## src/rtl/uart_arb_pkg.sv

```systemverilog
// Shared constants and types for the uart_tx byte arbiter.
package uart_arb_pkg;

  localparam int          NUM_REQ          = 4;
  localparam logic [15:0] ACC_TIMEOUT_DFLT = 16'd1024;

  // One-hot encoding keeps each state decode to a single flop bit.
  typedef enum logic [2:0] {
    ST_IDLE      = 3'b001,
    ST_WAIT_ACC  = 3'b010,
    ST_WAIT_DONE = 3'b100
  } arb_state_e;

  function automatic logic [1:0] rr_advance(input logic [1:0] winner);
    return winner + 2'd1;
  endfunction

endpackage

```

## src/rtl/rr_pick4.sv

```systemverilog
// Combinational round-robin picker: first set request at or above ptr, modulo 4.
module rr_pick4 (
  input  logic [3:0] req,
  input  logic [1:0] ptr,
  output logic [1:0] winner,
  output logic       any
);

  logic [3:0] rot;
  logic [1:0] offset;

  // NOTE: combinational logic uses blocking assignments, and every output gets a
  // default before any branch so no path can infer a latch.
  always_comb begin
    offset = 2'd0;
    rot    = 4'({req, req} >> ptr);
    for (int i = 3; i >= 0; i--) begin
      if (rot[i]) offset = 2'(i);
    end
    winner = offset + ptr;
    any    = |req;
  end

endmodule

```

## src/rtl/uart_tx_arbiter.sv

```systemverilog
// Round-robin arbiter feeding single bytes from several requesters into uart_tx.
module uart_tx_arbiter #(
  parameter int          NUM_REQ     = uart_arb_pkg::NUM_REQ,
  parameter logic [15:0] ACC_TIMEOUT = uart_arb_pkg::ACC_TIMEOUT_DFLT
) (
  input  logic                   pclk_i,
  input  logic                   prst_n_i,
  input  logic [NUM_REQ-1:0]     req_i,
  input  logic [8*NUM_REQ-1:0]   req_data_i,
  output logic [NUM_REQ-1:0]     gnt_o,
  output logic [7:0]             tx_pdata_o,
  output logic                   tx_pdata_valid_o,
  input  logic                   tx_pready_i,
  output logic [1:0]             owner_o,
  output logic                   busy_o,
  output logic                   err_timeout_o,
  output logic [15:0]            sent_count_o
);

  import uart_arb_pkg::*;

  localparam logic [15:0] ACC_LIMIT = ACC_TIMEOUT - 16'd1;

  arb_state_e  state_q, state_d;
  logic [1:0]  rr_ptr_q;
  logic [15:0] acc_cnt_q;

  logic [1:0]  pick_winner;
  logic        pick_any;

  logic        do_grant;
  logic        do_accept;
  logic        do_timeout;
  logic        do_done;
  logic        acc_tick;

  rr_pick4 u_pick (
    .req    (req_i),
    .ptr    (rr_ptr_q),
    .winner (pick_winner),
    .any    (pick_any)
  );

  // NOTE: every flop here (state, pointer, counters, output registers) is reset
  // asynchronously and updated with non-blocking assignments only.
  always_ff @(posedge pclk_i or negedge prst_n_i) begin
    if (!prst_n_i) state_q <= ST_IDLE;
    else           state_q <= state_d;
  end

  always_comb begin
    state_d    = state_q;
    do_grant   = 1'b0;
    do_accept  = 1'b0;
    do_timeout = 1'b0;
    do_done    = 1'b0;
    acc_tick   = 1'b0;
    unique case (state_q)
      ST_IDLE: begin
        if (tx_pready_i && pick_any) begin
          do_grant = 1'b1;
          state_d  = ST_WAIT_ACC;
        end
      end
      ST_WAIT_ACC: begin
        // Acceptance is checked first so it wins over a coincident timeout.
        if (!tx_pready_i) begin
          do_accept = 1'b1;
          state_d   = ST_WAIT_DONE;
        end else if (acc_cnt_q == ACC_LIMIT) begin
          do_timeout = 1'b1;
          state_d    = ST_IDLE;
        end else begin
          acc_tick = 1'b1;
        end
      end
      ST_WAIT_DONE: begin
        // Returning to IDLE here forces at least one idle cycle before the next grant.
        if (tx_pready_i) begin
          do_done = 1'b1;
          state_d = ST_IDLE;
        end
      end
      default: state_d = ST_IDLE;
    endcase
  end

  always_ff @(posedge pclk_i or negedge prst_n_i) begin
    if (!prst_n_i) begin
      rr_ptr_q         <= 2'd0;
      acc_cnt_q        <= 16'd0;
      gnt_o            <= '0;
      tx_pdata_o       <= 8'h00;
      tx_pdata_valid_o <= 1'b0;
      owner_o          <= 2'd0;
      busy_o           <= 1'b0;
      err_timeout_o    <= 1'b0;
      sent_count_o     <= 16'd0;
    end else begin
      gnt_o         <= '0;
      err_timeout_o <= do_timeout;
      busy_o        <= (state_d != ST_IDLE);

      if (do_grant) begin
        gnt_o            <= NUM_REQ'(1) << pick_winner;
        tx_pdata_o       <= req_data_i[{pick_winner, 3'b000} +: 8];
        tx_pdata_valid_o <= 1'b1;
        owner_o          <= pick_winner;
        rr_ptr_q         <= rr_advance(pick_winner);
      end else if (do_accept || do_timeout) begin
        tx_pdata_valid_o <= 1'b0;
      end

      if (do_grant)      acc_cnt_q <= 16'd0;
      else if (acc_tick) acc_cnt_q <= acc_cnt_q + 16'd1;

      if (do_done) sent_count_o <= sent_count_o + 16'd1;
    end
  end

endmodule

```

## config.mk

```make
export PLATFORM = asap7
export DESIGN_NAME = uart_tx_arbiter
export DESIGN_NICKNAME = d
export VERILOG_FILES = /design/src/rtl/uart_arb_pkg.sv /design/src/rtl/rr_pick4.sv /design/src/rtl/uart_tx_arbiter.sv
export SDC_FILE = /design/constraint.sdc
export NUM_CORES = 1
export LEC_CHECK = 0
export BUFFER_PORTS_ARGS = -buffer_cell BUFx2_ASAP7_75t_R
export CORE_MARGIN = 1
export CORE_UTILIZATION = 35
export CORNER = WC
export CTS_CLUSTER_DIAMETER = 40
export DETAILED_ROUTE_END_ITERATION = 12
export PLACE_DENSITY = 0.63
export SETUP_SLACK_MARGIN = 30.0
export SLEW_MARGIN = 20
export SYNTH_ARGS = -nofsm -noshare
export SYNTH_HDL_FRONTEND = slang
export SYNTH_SLANG_ARGS = --single-unit
```

## constraint.sdc

```tcl
# times in ps, capacitances in fF
create_clock -name pclk_i -period 442 [get_ports pclk_i]
set_input_delay 0 -clock pclk_i [delete_from_list [all_inputs] [get_ports pclk_i]]
set_output_delay 0 -clock pclk_i [all_outputs]
set_load 0.5 [all_outputs]
```

==> tab_implementation.tex, run 1 <==
\begin{tabular}{lr}
\hline
Metric & Value \\
\hline
\multicolumn{2}{l}{\textbf{Synth}} \\
\quad Combinational family with the most area after synthesis & compound AO/OA/AOI/OAI gates \\
\quad Gate count of the mapped netlist & 352 \\
\quad Synth async-reset ratio & 100\% \\
\quad Simple-Gate Fraction of Synth Area & about 18\% \\
\quad Library cells used by synthesis & 39 \\
\quad Average instance area after synthesis & roughly 0.14 um2 \\
\quad Fraction of the yosys area taken by sequential cells & about two fifths \\
\quad Synthesized-area fraction occupied by adder cells & 0\% \\
\quad Cells taking the most area after synthesis & DFFASRHQNx1 (42\%), INVx1 (7.2\%), AO21x1 (4.8\%), XNOR2x2 (4.3\%), AOI221x1 (3.3\%) \\
\quad Compound-Gate Fraction of Synth Area & a little under a quarter \\
\quad Post-synthesis instance area & about 49 um2 \\
\quad Most area-hungry cell type in the Yosys netlist & DFFASRHQNx1 \\
\quad Top\_reg\_cell synth & DFFASRHQNx1 \\
\quad Area share of the largest cell type after synthesis & between 40\% and 50\% \\
\quad Post-synthesis share of cell area spent on xor and xnor gates & around 5.6\% \\
\quad Number of warnings issued by yosys & 1 \\
\quad Number of synthesized register bits & 54 \\
\multicolumn{2}{l}{\textbf{Worst hold path}} \\
\quad Start point of the worst hold path & req\_data\_i[25] \\
\quad Number of cells on the worst hold path & 6 \\
\quad End of the worst hold path & tx\_pdata\_o[1] \\
\quad Min-delay worst type & in -> reg \\
\multicolumn{2}{l}{\textbf{Detailed routing}} \\
\quad Routed length per instance & approximately 1.7 um \\
\quad Remaining design rule violation count & 0 \\
\quad Wirelength, routed & around 1.1 mm \\
\quad Via-per-instance ratio & between 6 and 7 \\
\quad Overall via count from detail\_route & just over 4000 \\
\quad Count of TritonRoute iterations in the first routing pass & 6 \\
\quad Final antenna-violating net count & 0 \\
\quad Starting DRT DRC Count & 67 \\
\multicolumn{2}{l}{\textbf{Cells and area}} \\
\quad Non-filler cells in the finished layout & around 660 \\
\quad Fraction of layout instances using a drive strength above 1 & between 40\% and 50\% \\
\quad Layout net count & between 600 and 700 \\
\quad Area growth from synthesis to layout & 37.6\% \\
\quad Number of antenna repair diodes & 0 \\
\quad Final instance area & approximately 67 um2 \\
\quad Final cell utilization of the core & between 40\% and 50\% \\
\multicolumn{2}{l}{\textbf{Power and ir drop}} \\
\quad Static Leak & around 710 nW \\
\quad IR Drop Worst-Case VDD & roughly 2.4 mV \\
\quad Clock power frac & around 16\% \\
\quad Sequential share of power & roughly a third \\
\quad Power after layout & roughly 0.4 mW \\
\quad Power density of the placed cells & about 5800 nW/um2 \\
\quad Share of total power consumed by net switching & 38.8\% \\
\quad Fraction of power consumed by combinational cells & a little over 50\% \\
\quad Internal power of the cells & 0.237 mW \\
\quad Psw & roughly 0.15 mW \\
\multicolumn{2}{l}{\textbf{GRT}} \\
\quad Gr ovfl total & 0 \\
\quad M3 track demand over resource & around 15\% \\
\quad Via count of the first global-routing pass & 3984 \\
\quad Largest net degree at the start of global routing & 31 \\
\quad M2 usage in global routing & 14.3\% \\
\quad Busiest grt layer & M3 \\
\quad All-Layer GR Usage & approximately 7.1\% \\
\quad Wire length of the first global-routing pass & between 1.5 and 2 mm \\
\quad M4 Resource Use GR & $\sim$2.2\% \\
\multicolumn{2}{l}{\textbf{Timing}} \\
\quad Count of final setup violators & 0 \\
\quad Max-slew violations & 0 \\
\quad Worst setup slack after layout & between 15 and 20 ps \\
\quad Post-route clock skew & around 7 ps \\
\quad Max-Slew Margin vs Limit & a little over a third \\
\quad Tcrit/Tclk final & between 90\% and 100\% \\
\quad RSZ-0062 raised after global routing & yes \\
\quad Maximum clock rate & between 2000 and 2500 MHz \\
\quad Final worst path period need & roughly 430 ps \\
\quad Transition time at the pin with the least slew margin & 204 ps \\
\quad Final-report hold violation count & 0 \\
\multicolumn{2}{l}{\textbf{Critical path}} \\
\quad Origin of the critical flop-to-flop path & sent\_count\_o[2] \\
\quad Bufs and invs on worst path & 0 \\
\quad Family of cells with the greatest summed delay on the critical path & simple AND/OR/NAND/NOR gates \\
\quad Endpoint of the most critical register-to-register path & sent\_count\_o[15] \\
\quad Worst R2R Setup Slack & 16 ps \\
\quad Most repeated library cell on the critical path & OR5x1 \\
\quad Worst Path Max Fanout & 5 \\
\quad Crit-path cells & OR2x2 -> OR5x1 -> OR4x1 -> OR5x1 -> XNOR2x1 \\
\quad Cell count of the worst reg-to-reg path & 5 \\
\quad Largest stage delay on the critical path & roughly 100 ps \\
\quad Critical path endpoint category & flip-flop \\
\quad Required time worst endpoint & slightly above 500 ps \\
\quad Critical path's slowest cell & DFFASRHQNx1 \\
\quad Critical path type & reg -> reg \\
\quad CP Data Arrival Time & a little under 500 ps \\
\quad CP startpoint kind & flip-flop \\
\multicolumn{2}{l}{\textbf{Placement}} \\
\quad Placed cell count & $\sim$580 \\
\quad Weighted congestion reported at the end of routability-driven placement & 0.557 \\
\quad Minimum setup slack after placement & 16.3 ps \\
\quad Post-DP Area & 60.1 um2 \\
\quad Count of buffers inserted at the top-level ports & 71 \\
\quad Post-detailed-placement half-perimeter wirelength & between 700 and 800 um \\
\multicolumn{2}{l}{\textbf{CTS}} \\
\quad Clock tree from TritonCTS & done \\
\quad CTS max path bufs & 2 \\
\quad Total CTS buffers & 5 \\
\quad Clock root cell & BUFx4 \\
\quad Clk pin slew, worst setup/hold paths & between 40 and 50 ps \\
\quad Worst skew pair latency & $\sim$90 ps \\
\quad Depth of the CTS H-tree & 2 \\
\quad CTS sink count & 54 \\
\multicolumn{2}{l}{\textbf{Die}} \\
\quad Ports placed on the boundary & between 70 and 80 \\
\quad Number of standard-cell rows in the floorplan & 43 \\
\quad Core area & between 100 and 150 um2 \\
\quad Die Width & approximately 14 um \\
\quad Die area & roughly 190 um2 \\
\quad Die outline height & $\sim$14 um \\
\quad Starting Density & 35.8\% \\
\multicolumn{2}{l}{\textbf{Flow run}} \\
\quad Max-cap viol count & 0 \\
\multicolumn{2}{l}{\textbf{Status}} \\
\quad Status & finished, final reports clean \\
\hline
\end{tabular}
[registers in the layout, indices dropped and copies added, names as in the netlist]
signal / count
acc_cnt_q: 16
busy_o: 1
err_timeout_o: 1
gnt_o: 4
owner_o: 2
rr_ptr_q: 2
sent_count_o: 16
state_q: 3
tx_pdata_o: 8
tx_pdata_valid_o: 1
[kinds of logic after synthesis]
logic type,after synthesis
DFF,54
and+or+nand+nor,91
buffers and inverters,103
xor gates and xnor gates,17
AOI/OAI and AO/OA,86
other,1
[cells in the final DEF (no fill, tap or decap), types with 3 or more instances in the layout]
cell         instances
OAI21x1             11
INVx1               80
OR5x1                6
NOR2x1               8
AND4x1               3
BUFx6f               6
DFFASRHQNx1         54
BUFx4                5
OR4x1                9
AND3x1               9
BUFx2              165
OA221x2              7
AND2x2              12
OR2x2                7
OA21x2               6
OA22x2               7
NOR3x1               3
NAND2x1             12
AOI221x1             8
AO21x1              26
OA211x2              3
TIEHIx1             54
OR3x1               15
XNOR2x2             13
AOI21x1              7
BUFx3               12
[timing repair]
item | 4_1_cts | 5_1_grt
hold endpoints to repair | 43 | 0
pin swaps | 15 | 10
setup endpoints to repair | 22 | 29
hold buffers | 56 | 0
setup buffers | 11 | 10
gates resized for setup | 7 | 11
[area by class of cell]
cell class              count  area (um2)
tie cells                  54        2.36
clock inverters             2       0.394
flip-flops and latches     54        20.5
inverters                  82        3.63
fillers                   734        69.4
repair buffers            184        14.1
well taps                  86        2.51
clock buffers               6       0.685
multi-input cells         194        23.2
[how the worst max path moves through the flow]
stage,startpoint,end,slack [ps],cells after the start
3_5_place_dp,rr_ptr_q[1],tx_pdata_o[4],16,6
2_1_floorplan,acc_cnt_q[0],acc_cnt_q[13],-49,6
6_report,sent_count_o[2],sent_count_o[15],16,5
4_1_cts,sent_count_o[1],sent_count_o[15],16,5
3_3_place_gp,rr_ptr_q[1],tx_pdata_o[7],19,6
5_1_grt,sent_count_o[2],sent_count_o[15],7,5
[through the flow]
step	hold slack, ps	TNS, ps
after floorplan	-42.8	-207
after global placement	50.8	0
after detailed placement	51.4	0
after CTS	2.70	0
after global routing	2.26	0
final	5.19	0
[tightest hold or removal path: cells and delay by family]
kind | cells | cell delay [ps]
AOI/OAI and AO/OA | 3 | 62
buffers and inverters | 3 | 59
[cell usage after synthesis, types with 2 or more instances]
master / number
BUFx6f: 3
INVx1: 80
BUFx2: 11
XOR2x2: 2
AO32x1: 2
NOR3x1: 3
AOI21x1: 7
OAI21x1: 11
NAND2x1: 13
AND4x1: 4
OR2x2: 7
INVx2: 2
XNOR2x2: 13
OA211x2: 3
OA221x2: 7
NOR2x1: 8
OR3x1: 15
OA22x2: 7
AOI22x1: 2
AOI221x1: 8
XNOR2x1: 2
DFFASRHQNx1: 54
AOI211x1: 2
OA21x2: 6
AND3x1: 9
OR5x1: 6
AND2x2: 12
BUFx3: 6
OR4x1: 9
AO21x1: 27
AND5x1: 3
[power by group through the flow]
stage	sequential (mW)	clock (mW)	combinational, mW
2_1_floorplan	0.129	0	0.136
5_1_grt	0.129	0.0674	0.209
3_3_place_gp	0.132	0	0.174
4_1_cts	0.128	0.0638	0.190
6_report	0.128	0.0625	0.198
3_5_place_dp	0.132	0	0.175
[metal layers]
layer	vias to the layer above	wire length (um)	part of all wire, %
M1	1565	-	-
M2	2188	380	35
M3	234	553	50
M4	98	73	6.7
M5	4	88	8.0
M6	2	0	0
M7	-	0	0
No activity file was read; power rests on OpenSTA's default activity.
==> inputs of run 2 (changes only) <==
==> constraint.sdc (replaced) <==
# times in ps, capacitances in fF
create_clock -name pclk_i -period 442 [get_ports pclk_i]
set_input_delay 44.2 -clock pclk_i [delete_from_list [all_inputs] [get_ports pclk_i]]
set_output_delay 44.2 -clock pclk_i [all_outputs]
set_load 0.5 [all_outputs]
==> run 2 against run 1 <==
  * Cell count down 8.2%
  * Core utilization down 2.8 points
  * Clock power down 5.1%
  * First-iteration DRC count up 70%
  * Clock skew up 1.4 ps
  * Combinational power down 7%
  * Fmax up 0.74%
  * Via count down 9.8%
  * Final area down 5.7%
  * Total power down 4.2%
  * Worst setup slack better by 3.1 ps
==> tab_implementation.tex, run 2 (synthesis gave the netlist of run 1 again) <==
\begin{tabular}{lr}
\hline
Metric & Value \\
\hline
\multicolumn{2}{l}{\textbf{Status}} \\
\quad Status & finished, final reports clean \\
\multicolumn{2}{l}{\textbf{Critical path}} \\
\quad Crit-path cells & OR2x2 -> OR5x1 -> OR4x1 -> OR5x1 -> XNOR2x1 \\
\quad Bufs and invs on worst path & 0 (unchanged) \\
\quad Required time worst endpoint & 506 ps (-3 ps) \\
\quad Worst Path Max Fanout & 4 (-1) \\
\quad Family of cells with the greatest summed delay on the critical path & simple AND/OR/NAND/NOR gates \\
\quad Critical path endpoint category & flip-flop \\
\quad CP startpoint kind & flip-flop \\
\quad Most repeated library cell on the critical path & OR5x1 \\
\quad Largest stage delay on the critical path & 100 ps (-4 ps) \\
\quad CP Data Arrival Time & 487 ps (-6 ps) \\
\quad Critical path's slowest cell & DFFASRHQNx1 \\
\quad Critical path type & reg -> reg \\
\multicolumn{2}{l}{\textbf{Timing}} \\
\quad Count of final setup violators & 0 (unchanged) \\
\quad Max-Slew Margin vs Limit & 33.0\% (-3.3 points) \\
\quad Transition time at the pin with the least slew margin & 215 ps (+10.7 ps) \\
\quad RSZ-0062 raised after global routing & yes \\
\quad Final-report hold violation count & 0 (unchanged) \\
\quad Final worst path period need & 423 ps (-3.12 ps) \\
\quad Maximum clock rate & 2360 MHz (+0.74\%) \\
\quad Hold\_ws & 1.24 ps (-3.95 ps) \\
\quad Max-slew violations & 0 (unchanged) \\
\quad Tcrit/Tclk final & 95.7\% (-0.71 points) \\
\quad Post-route clock skew & 8.44 ps (+1.38 ps) \\
\multicolumn{2}{l}{\textbf{Die}} \\
\quad Ports placed on the boundary & 72 (unchanged) \\
\quad Die outline height & 13.8 um (unchanged) \\
\quad Starting Density & 35.8\% (unchanged) \\
\quad Die Width & 13.8 um (unchanged) \\
\quad Number of standard-cell rows in the floorplan & 43 (unchanged) \\
\quad Die area & 191 um2 (unchanged) \\
\quad Core area & 137 um2 (unchanged) \\
\multicolumn{2}{l}{\textbf{Detailed routing}} \\
\quad Wirelength, routed & 970 um (-11\%) \\
\quad Detailed-routed wire length on M3 & 474 um (-14\%) \\
\quad M4 routed WL & 49 um (-33\%) \\
\quad Overall via count from detail\_route & 3689 (-9.8\%) \\
\quad Final antenna-violating net count & 0 (unchanged) \\
\quad Via-per-instance ratio & 6.07 (-1.8\%) \\
\quad Count of TritonRoute iterations in the first routing pass & 3 (-3) \\
\quad Routed length per instance & 1.60 um (-3.6\%) \\
\quad Starting DRT DRC Count & 114 (+70\%) \\
\quad Remaining design rule violation count & 0 (unchanged) \\
\quad Routed length on M2 & 366 um (-3.7\%) \\
\multicolumn{2}{l}{\textbf{Power and ir drop}} \\
\quad Share of total power consumed by net switching & 39.7\% (+0.88 points) \\
\quad Static Leak & 664 nW (-6.8\%) \\
\quad Psw & 0.148 mW (-2.0\%) \\
\quad IR Drop Worst-Case VDD & 2.34 mV (-2.3\%) \\
\quad Sequential share of power & 34.3\% (+1.4 points) \\
\quad Internal power of the cells & 0.224 mW (-5.5\%) \\
\quad Clock power frac & 15.9\% (-0.2 points) \\
\quad Fraction of power consumed by combinational cells & 49.8\% (-1.2 points) \\
\quad Power density of the placed cells & 5870 nW/um2 (+1.7\%) \\
\multicolumn{2}{l}{\textbf{Placement}} \\
\quad Placed cell count & 581 (+0.69\%) \\
\quad Count of buffers inserted at the top-level ports & 71 (unchanged) \\
\quad Weighted congestion reported at the end of routability-driven placement & 0.551 (-1.1\%) \\
\quad Post-detailed-placement half-perimeter wirelength & 757 um (-0.38\%) \\
\multicolumn{2}{l}{\textbf{CTS}} \\
\quad CTS sink count & 54 (unchanged) \\
\quad Clock root cell & BUFx4 \\
\quad CTS max path bufs & 2 (unchanged) \\
\quad Total CTS buffers & 5 (unchanged) \\
\quad Depth of the CTS H-tree & 2 (unchanged) \\
\quad Clock tree from TritonCTS & done \\
\quad Clk pin slew, worst setup/hold paths & 48 ps (about the same) \\
\quad Worst skew pair latency & 91 ps (about the same) \\
\multicolumn{2}{l}{\textbf{Cells and area}} \\
\quad Layout net count & 560 (-8.8\%) \\
\quad Number of antenna repair diodes & 0 (unchanged) \\
\quad Non-filler cells in the finished layout & 608 (-8.2\%) \\
\quad Fraction of layout instances using a drive strength above 1 & 39.3\% (-5.7 points) \\
\quad Area growth from synthesis to layout & 29.7\% \\
\quad Most frequent cells in the layout & BUFx2 (111), INVx1 (80), DFFASRHQNx1 (54), TIEHIx1 (54), AO21x1 (26) \\
\quad Regs by FF count & acc\_cnt\_q: 16 flops, sent\_count\_o: 16 flops, tx\_pdata\_o: 8 flops \\
\quad Most frequent standard cell in the layout excluding fill and tap cells & BUFx2 \\
\multicolumn{2}{l}{\textbf{GRT}} \\
\quad Via count of the first global-routing pass & 3608 (-9.4\%) \\
\quad Largest net degree at the start of global routing & 32 (+3.2\%) \\
\quad Gr ovfl total & 0 (unchanged) \\
\quad Wire length of the first global-routing pass & 1.61 mm (-9.0\%) \\
\quad All-Layer GR Usage & 6.42\% (-0.67 points) \\
\multicolumn{2}{l}{\textbf{Worst hold path}} \\
\quad Min-delay worst type & in -> reg \\
\multicolumn{2}{l}{\textbf{Flow run}} \\
\quad Max-cap viol count & 0 (unchanged) \\
\hline
\end{tabular}
-- run 2: cell types whose count changed in the layout (fill, tap and decap cells not counted) --
cell,before,now
BUFx2,165,111
BUFx3,12,10
BUFx5,1,0
BUFx6f,6,9
BUFx8,1,0
CKINVDCx5p33,1,0
CKINVDCx6p67,0,1
INVx4,0,1
-- run 2: timing repair --
action,CTS,global route
resized for setup,7,12
endpoints found under the hold margin,31,2
setup buffers,10,3
pin swaps,12,7
hold buffers,3,3
endpoints found under the setup margin,21,29
-- run 2: layout make-up --
class	instances	area [um2]
fillers	730	73.2
multi-input cells	194	23.2
flip-flops and latches	54	20.5
repair buffers	130	10.3
inverters	82	3.63
well taps	86	2.51
tie cells	54	2.36
clock buffers	5	0.510
clock inverters	3	0.510
-- run 2: worst min-delay path, cell delays in order --
cell and delay [ps]:
BUFx2 24, INVx1 10, OA22x2 24, AOI221x1 18
-- run 2: power groups by stage --
stage                     registers (mW)  clock network (mW)  logic (mW)
after global routing               0.129              0.0648       0.196
after floorplan                    0.129                   0       0.136
final                              0.128              0.0593       0.185
after CTS                          0.128              0.0613       0.183
after detailed placement           0.130                   0       0.177
after global placement             0.130                   0       0.176
-- run 2: per-stage QoR --
step	setup WS (ps)	cell area [um2]	util (%)	power [mW]	TNS, ps
2_1_floorplan	-48.9	51.5	-	0.265	-207
6_report	19.0	63.4	46.4	0.372	0
3_3_place_gp	20.2	60.4	44.2	0.306	0
4_1_cts	21.5	62.7	45.9	0.371	0
3_5_place_dp	11.7	60.4	44.2	0.307	0
5_1_grt	8.37	63.4	46.4	0.390	0
-- run 2: path summary, 6_finish.rpt --
| check | startpoint | to | slack, ps | depth (start not counted) |
|---|---|---|---|---|
| max in group asynchronous | prst_n_i | tx_pdata_o[3] | 296 | 3 |
| max reg2reg | sent_count_o[2] | sent_count_o[15] | 19 | 5 |
| min reg2reg | owner_o[0] | owner_o[0] | 82 | 1 |
| min | req_data_i[0] | tx_pdata_o[0] | 1 | 4 |
| max | sent_count_o[2] | sent_count_o[15] | 19 | 5 |
| min in group asynchronous | prst_n_i | busy_o | 9 | 2 |
-- run 2: metal layers --
| layer | part of all wire [%] | up-vias | track usage, % |
|---|---|---|---|
| M2 | 38 | 2008 | 13.3 |
| M6 | 0 | 0 | 0 |
| M7 | 0 | - | 0 |
| M4 | 5.1 | 69 | 2.06 |
| M5 | 8.1 | 0 | 3.40 |
| M1 | - | 1458 | - |
| M3 | 49 | 154 | 12.8 |
==> inputs of run 3 (changes only) <==
--- a/config.mk
+++ b/config.mk
@@ -6,12 +6,14 @@
 export NUM_CORES = 1
 export LEC_CHECK = 0
 export BUFFER_PORTS_ARGS = -buffer_cell BUFx2_ASAP7_75t_R
+export CELL_PAD_IN_SITES_DETAIL_PLACEMENT = 1
+export CELL_PAD_IN_SITES_GLOBAL_PLACEMENT = 1
 export CORE_MARGIN = 1
 export CORE_UTILIZATION = 35
 export CORNER = WC
 export CTS_CLUSTER_DIAMETER = 40
 export DETAILED_ROUTE_END_ITERATION = 12
-export PLACE_DENSITY = 0.63
+export PLACE_DENSITY = 0.75
 export SETUP_SLACK_MARGIN = 30.0
 export SLEW_MARGIN = 20
 export SYNTH_ARGS = -nofsm -noshare
==> run 3 against run 2 <==
  * Critical path depth is 1 higher
  * Core utilization is 0.65 points higher
  * Combinational power is 6% higher
  * Sequential power hardly changed
  * First-iteration DRC count is 62% lower
  * Register-to-register slack worse by 10 ps
  * Wire length is 11% higher
  * Cell count is 2.8% higher
  * Clock power is 6.7% lower
  * Total power is 2.1% higher
  * Non-clock buffer count is 17 higher
  * Fmax is 2.3% lower
  * Critical path type unchanged
  * Largest cell class unchanged
==> tab_implementation.tex, run 3 (synthesis gave the netlist of run 1 again) <==
\begin{tabular}{lr}
\hline
Metric & Value \\
\hline
\multicolumn{2}{l}{\textbf{Detailed routing}} \\
\quad Overall via count from detail\_route & 3805 (+3.1\%) \\
\quad Final antenna-violating net count & 0 (unchanged) \\
\quad Wirelength, routed & 1.08 mm (+11\%) \\
\quad Count of TritonRoute iterations in the first routing pass & 2 (-1) \\
\quad Via-per-instance ratio & 6.09 (+0.34\%) \\
\quad Starting DRT DRC Count & 43 (-62\%) \\
\quad Remaining design rule violation count & 0 (unchanged) \\
\quad Routed length per instance & 1.73 um (+8.2\%) \\
\multicolumn{2}{l}{\textbf{Timing}} \\
\quad Transition time at the pin with the least slew margin & 113 ps (-101 ps) \\
\quad Max-Slew Margin vs Limit & 64.6\% (+32 points) \\
\quad RSZ-0062 raised after global routing & yes \\
\quad Post-route clock skew & 6.82 ps (-1.62 ps) \\
\quad Count of final setup violators & 0 (unchanged) \\
\quad Maximum clock rate & 2310 MHz (-2.3\%) \\
\quad Tcrit/Tclk final & 98.0\% (+2.3 points) \\
\quad Worst setup slack after layout & 8.86 ps (-10.2 ps) \\
\quad Final-report hold violation count & 0 (unchanged) \\
\quad Max-slew violations & 0 (unchanged) \\
\quad Final worst path period need & 433 ps (+10.2 ps) \\
\multicolumn{2}{l}{\textbf{Cells and area}} \\
\quad Area growth from synthesis to layout & 31.5\% \\
\quad Most frequent standard cell in the layout excluding fill and tap cells & BUFx2 \\
\quad Multi-input gate area in the final layout & 23.2 um2 (unchanged) \\
\quad Seq. cell area & 20.5 um2 (unchanged) \\
\quad Number of antenna repair diodes & 0 (unchanged) \\
\quad Non-filler cells in the finished layout & 625 (+2.8\%) \\
\quad Regs by FF count & acc\_cnt\_q: 16 flops, sent\_count\_o: 16 flops, tx\_pdata\_o: 8 flops \\
\quad Fraction of layout instances using a drive strength above 1 & 41.4\% (+2.1 points) \\
\quad Filler instances & 951 (+30\%) \\
\quad Layout net count & 577 (+3.0\%) \\
\quad Most frequent cells in the layout & BUFx2 (125), INVx1 (79), DFFASRHQNx1 (54), TIEHIx1 (54), AO21x1 (26) \\
\multicolumn{2}{l}{\textbf{GRT}} \\
\quad Largest net degree at the start of global routing & 22 (-31\%) \\
\quad Gr ovfl total & 0 (unchanged) \\
\quad All-Layer GR Usage & 6.87\% (+0.45 points) \\
\quad Wire length of the first global-routing pass & 1.71 mm (+5.9\%) \\
\quad Via count of the first global-routing pass & 3770 (+4.5\%) \\
\multicolumn{2}{l}{\textbf{CTS}} \\
\quad Clock root cell & BUFx4 \\
\quad Total CTS buffers & 5 (unchanged) \\
\quad Clock tree from TritonCTS & done \\
\quad Depth of the CTS H-tree & 2 (unchanged) \\
\quad Clk pin slew, worst setup/hold paths & 44 ps (-3 ps) \\
\quad CTS sink count & 54 (unchanged) \\
\quad Worst skew pair latency & 88 ps (-3 ps) \\
\quad CTS max path bufs & 2 (unchanged) \\
\multicolumn{2}{l}{\textbf{Power and ir drop}} \\
\quad Fraction of power consumed by combinational cells & 51.4\% (+1.6 points) \\
\quad Internal power of the cells & 0.231 mW (+2.9\%) \\
\quad Share of total power consumed by net switching & 39.2\% (-0.48 points) \\
\quad Clock power frac & 14.5\% (-1.4 points) \\
\quad Psw & 0.149 mW (+0.88\%) \\
\quad IR Drop Worst-Case VDD & 2.55 mV (+8.9\%) \\
\quad Sequential share of power & 34.0\% (-0.3 points) \\
\quad Static Leak & 684 nW (+3.0\%) \\
\quad Power density of the placed cells & 5910 nW/um2 (+0.72\%) \\
\multicolumn{2}{l}{\textbf{Placement}} \\
\quad Post-detailed-placement half-perimeter wirelength & 823 um (+8.8\%) \\
\quad Minimum setup slack after placement & 7.55 ps (-4.10 ps) \\
\quad Weighted congestion reported at the end of routability-driven placement & 0.551 (about the same) \\
\quad Count of buffers inserted at the top-level ports & 71 (unchanged) \\
\quad Placed cell count & 581 (unchanged) \\
\multicolumn{2}{l}{\textbf{Critical path}} \\
\quad Critical path endpoint category & flip-flop \\
\quad Required time worst endpoint & 501 ps (-5 ps) \\
\quad CP startpoint kind & flip-flop \\
\quad Critical path type & reg -> reg \\
\quad Worst Path Max Fanout & 6 (+2) \\
\quad CP Data Arrival Time & 492 ps (+5 ps) \\
\multicolumn{2}{l}{\textbf{Die}} \\
\quad Die area & 191 um2 (unchanged) \\
\quad Number of standard-cell rows in the floorplan & 43 (unchanged) \\
\quad Starting Density & 35.8\% (unchanged) \\
\quad Core area & 137 um2 (unchanged) \\
\quad Die outline height & 13.8 um (unchanged) \\
\quad Ports placed on the boundary & 72 (unchanged) \\
\quad Die Width & 13.8 um (unchanged) \\
\multicolumn{2}{l}{\textbf{Worst hold path}} \\
\quad Min-delay worst type & in -> reg \\
\multicolumn{2}{l}{\textbf{Flow run}} \\
\quad Max-cap viol count & 0 (unchanged) \\
\multicolumn{2}{l}{\textbf{Status}} \\
\quad Status & finished, final reports clean \\
\hline
\end{tabular}
-- run 3: cell types whose count changed in the layout (fill, tap and decap cells not counted) --
| cell | before | now |
|---|---|---|
| INVx2 | 1 | 2 |
| BUFx6f | 9 | 6 |
| BUFx3 | 10 | 16 |
| CKINVDCx6p67 | 1 | 0 |
| BUFx2 | 111 | 125 |
| BUFx4f | 0 | 1 |
| INVx1 | 80 | 79 |
-- run 3: power by group through the flow --
stage                     combinational [mW]  sequential (mW)  clock (mW)
after floorplan                        0.136            0.129           0
final                                  0.196            0.129      0.0553
after detailed placement               0.176            0.133           0
after global routing                   0.207            0.131      0.0606
after global placement                 0.174            0.132           0
after CTS                              0.184            0.130      0.0571
-- run 3: final timing paths --
kind | cells past startpoint | endpoint | start | slack (ps)
min reg2reg | 1 | owner_o[0] | owner_o[0] | 81
max reg2reg | 6 | acc_cnt_q[14] | acc_cnt_q[3] | 9
min in group asynchronous | 5 | state_q[0] | prst_n_i | 27
min | 4 | tx_pdata_o[1] | req_data_i[1] | 6
max | 6 | acc_cnt_q[14] | acc_cnt_q[3] | 9
max in group asynchronous | 6 | tx_pdata_o[4] | prst_n_i | 310
-- run 3: worst max-delay path: stages, from the launching register on --
cell         delay, ps
DFFASRHQNx1        102
OR4x1               68
OR3x1               52
BUFx3               39
OR5x1               83
OAI21x1             22
AND3x1              38
-- run 3: area by class of cell --
class	instances	area share (%)
flip-flops and latches	54	31.8
clock buffers	6	0.907
tie cells	54	3.67
clock inverters	2	0.249
well taps	86	3.90
multi-input cells	194	36.0
repair buffers	147	17.8
inverters	82	5.67
-- run 3: per-layer routing --
metal,GRT usage (%),part of all wire [%],wire (um),vias to the layer above
M1,-,-,-,1491
M2,13.6,36,388,2090
M3,14.6,52,563,160
M4,2.14,5.5,59,64
M5,3.12,6.2,67,0
M6,0,0,0,0
M7,0,0,0,-
-- run 3: through the flow --
step	area, um2	hold slack [ps]	util [%]	TNS (ps)	power (mW)
floorplan	51.5	1.36	-	-207	0.265
global placement	60.4	71.5	44.2	0	0.307
detailed placement	60.4	72.1	44.2	0	0.309
CTS	62.6	1.33	45.8	0	0.371
global route	64.3	1.97	47.1	-1.26	0.398
finish	64.3	5.57	47.1	0	0.380
-- run 3: what timing repair did --
item	4_1_cts	5_1_grt
setup buffers	13	16
pin swaps	11	18
endpoints found under the setup margin	25	28
hold buffers	5	1
hold endpoints to repair	18	1
cloned	0	1
resized for setup	4	13
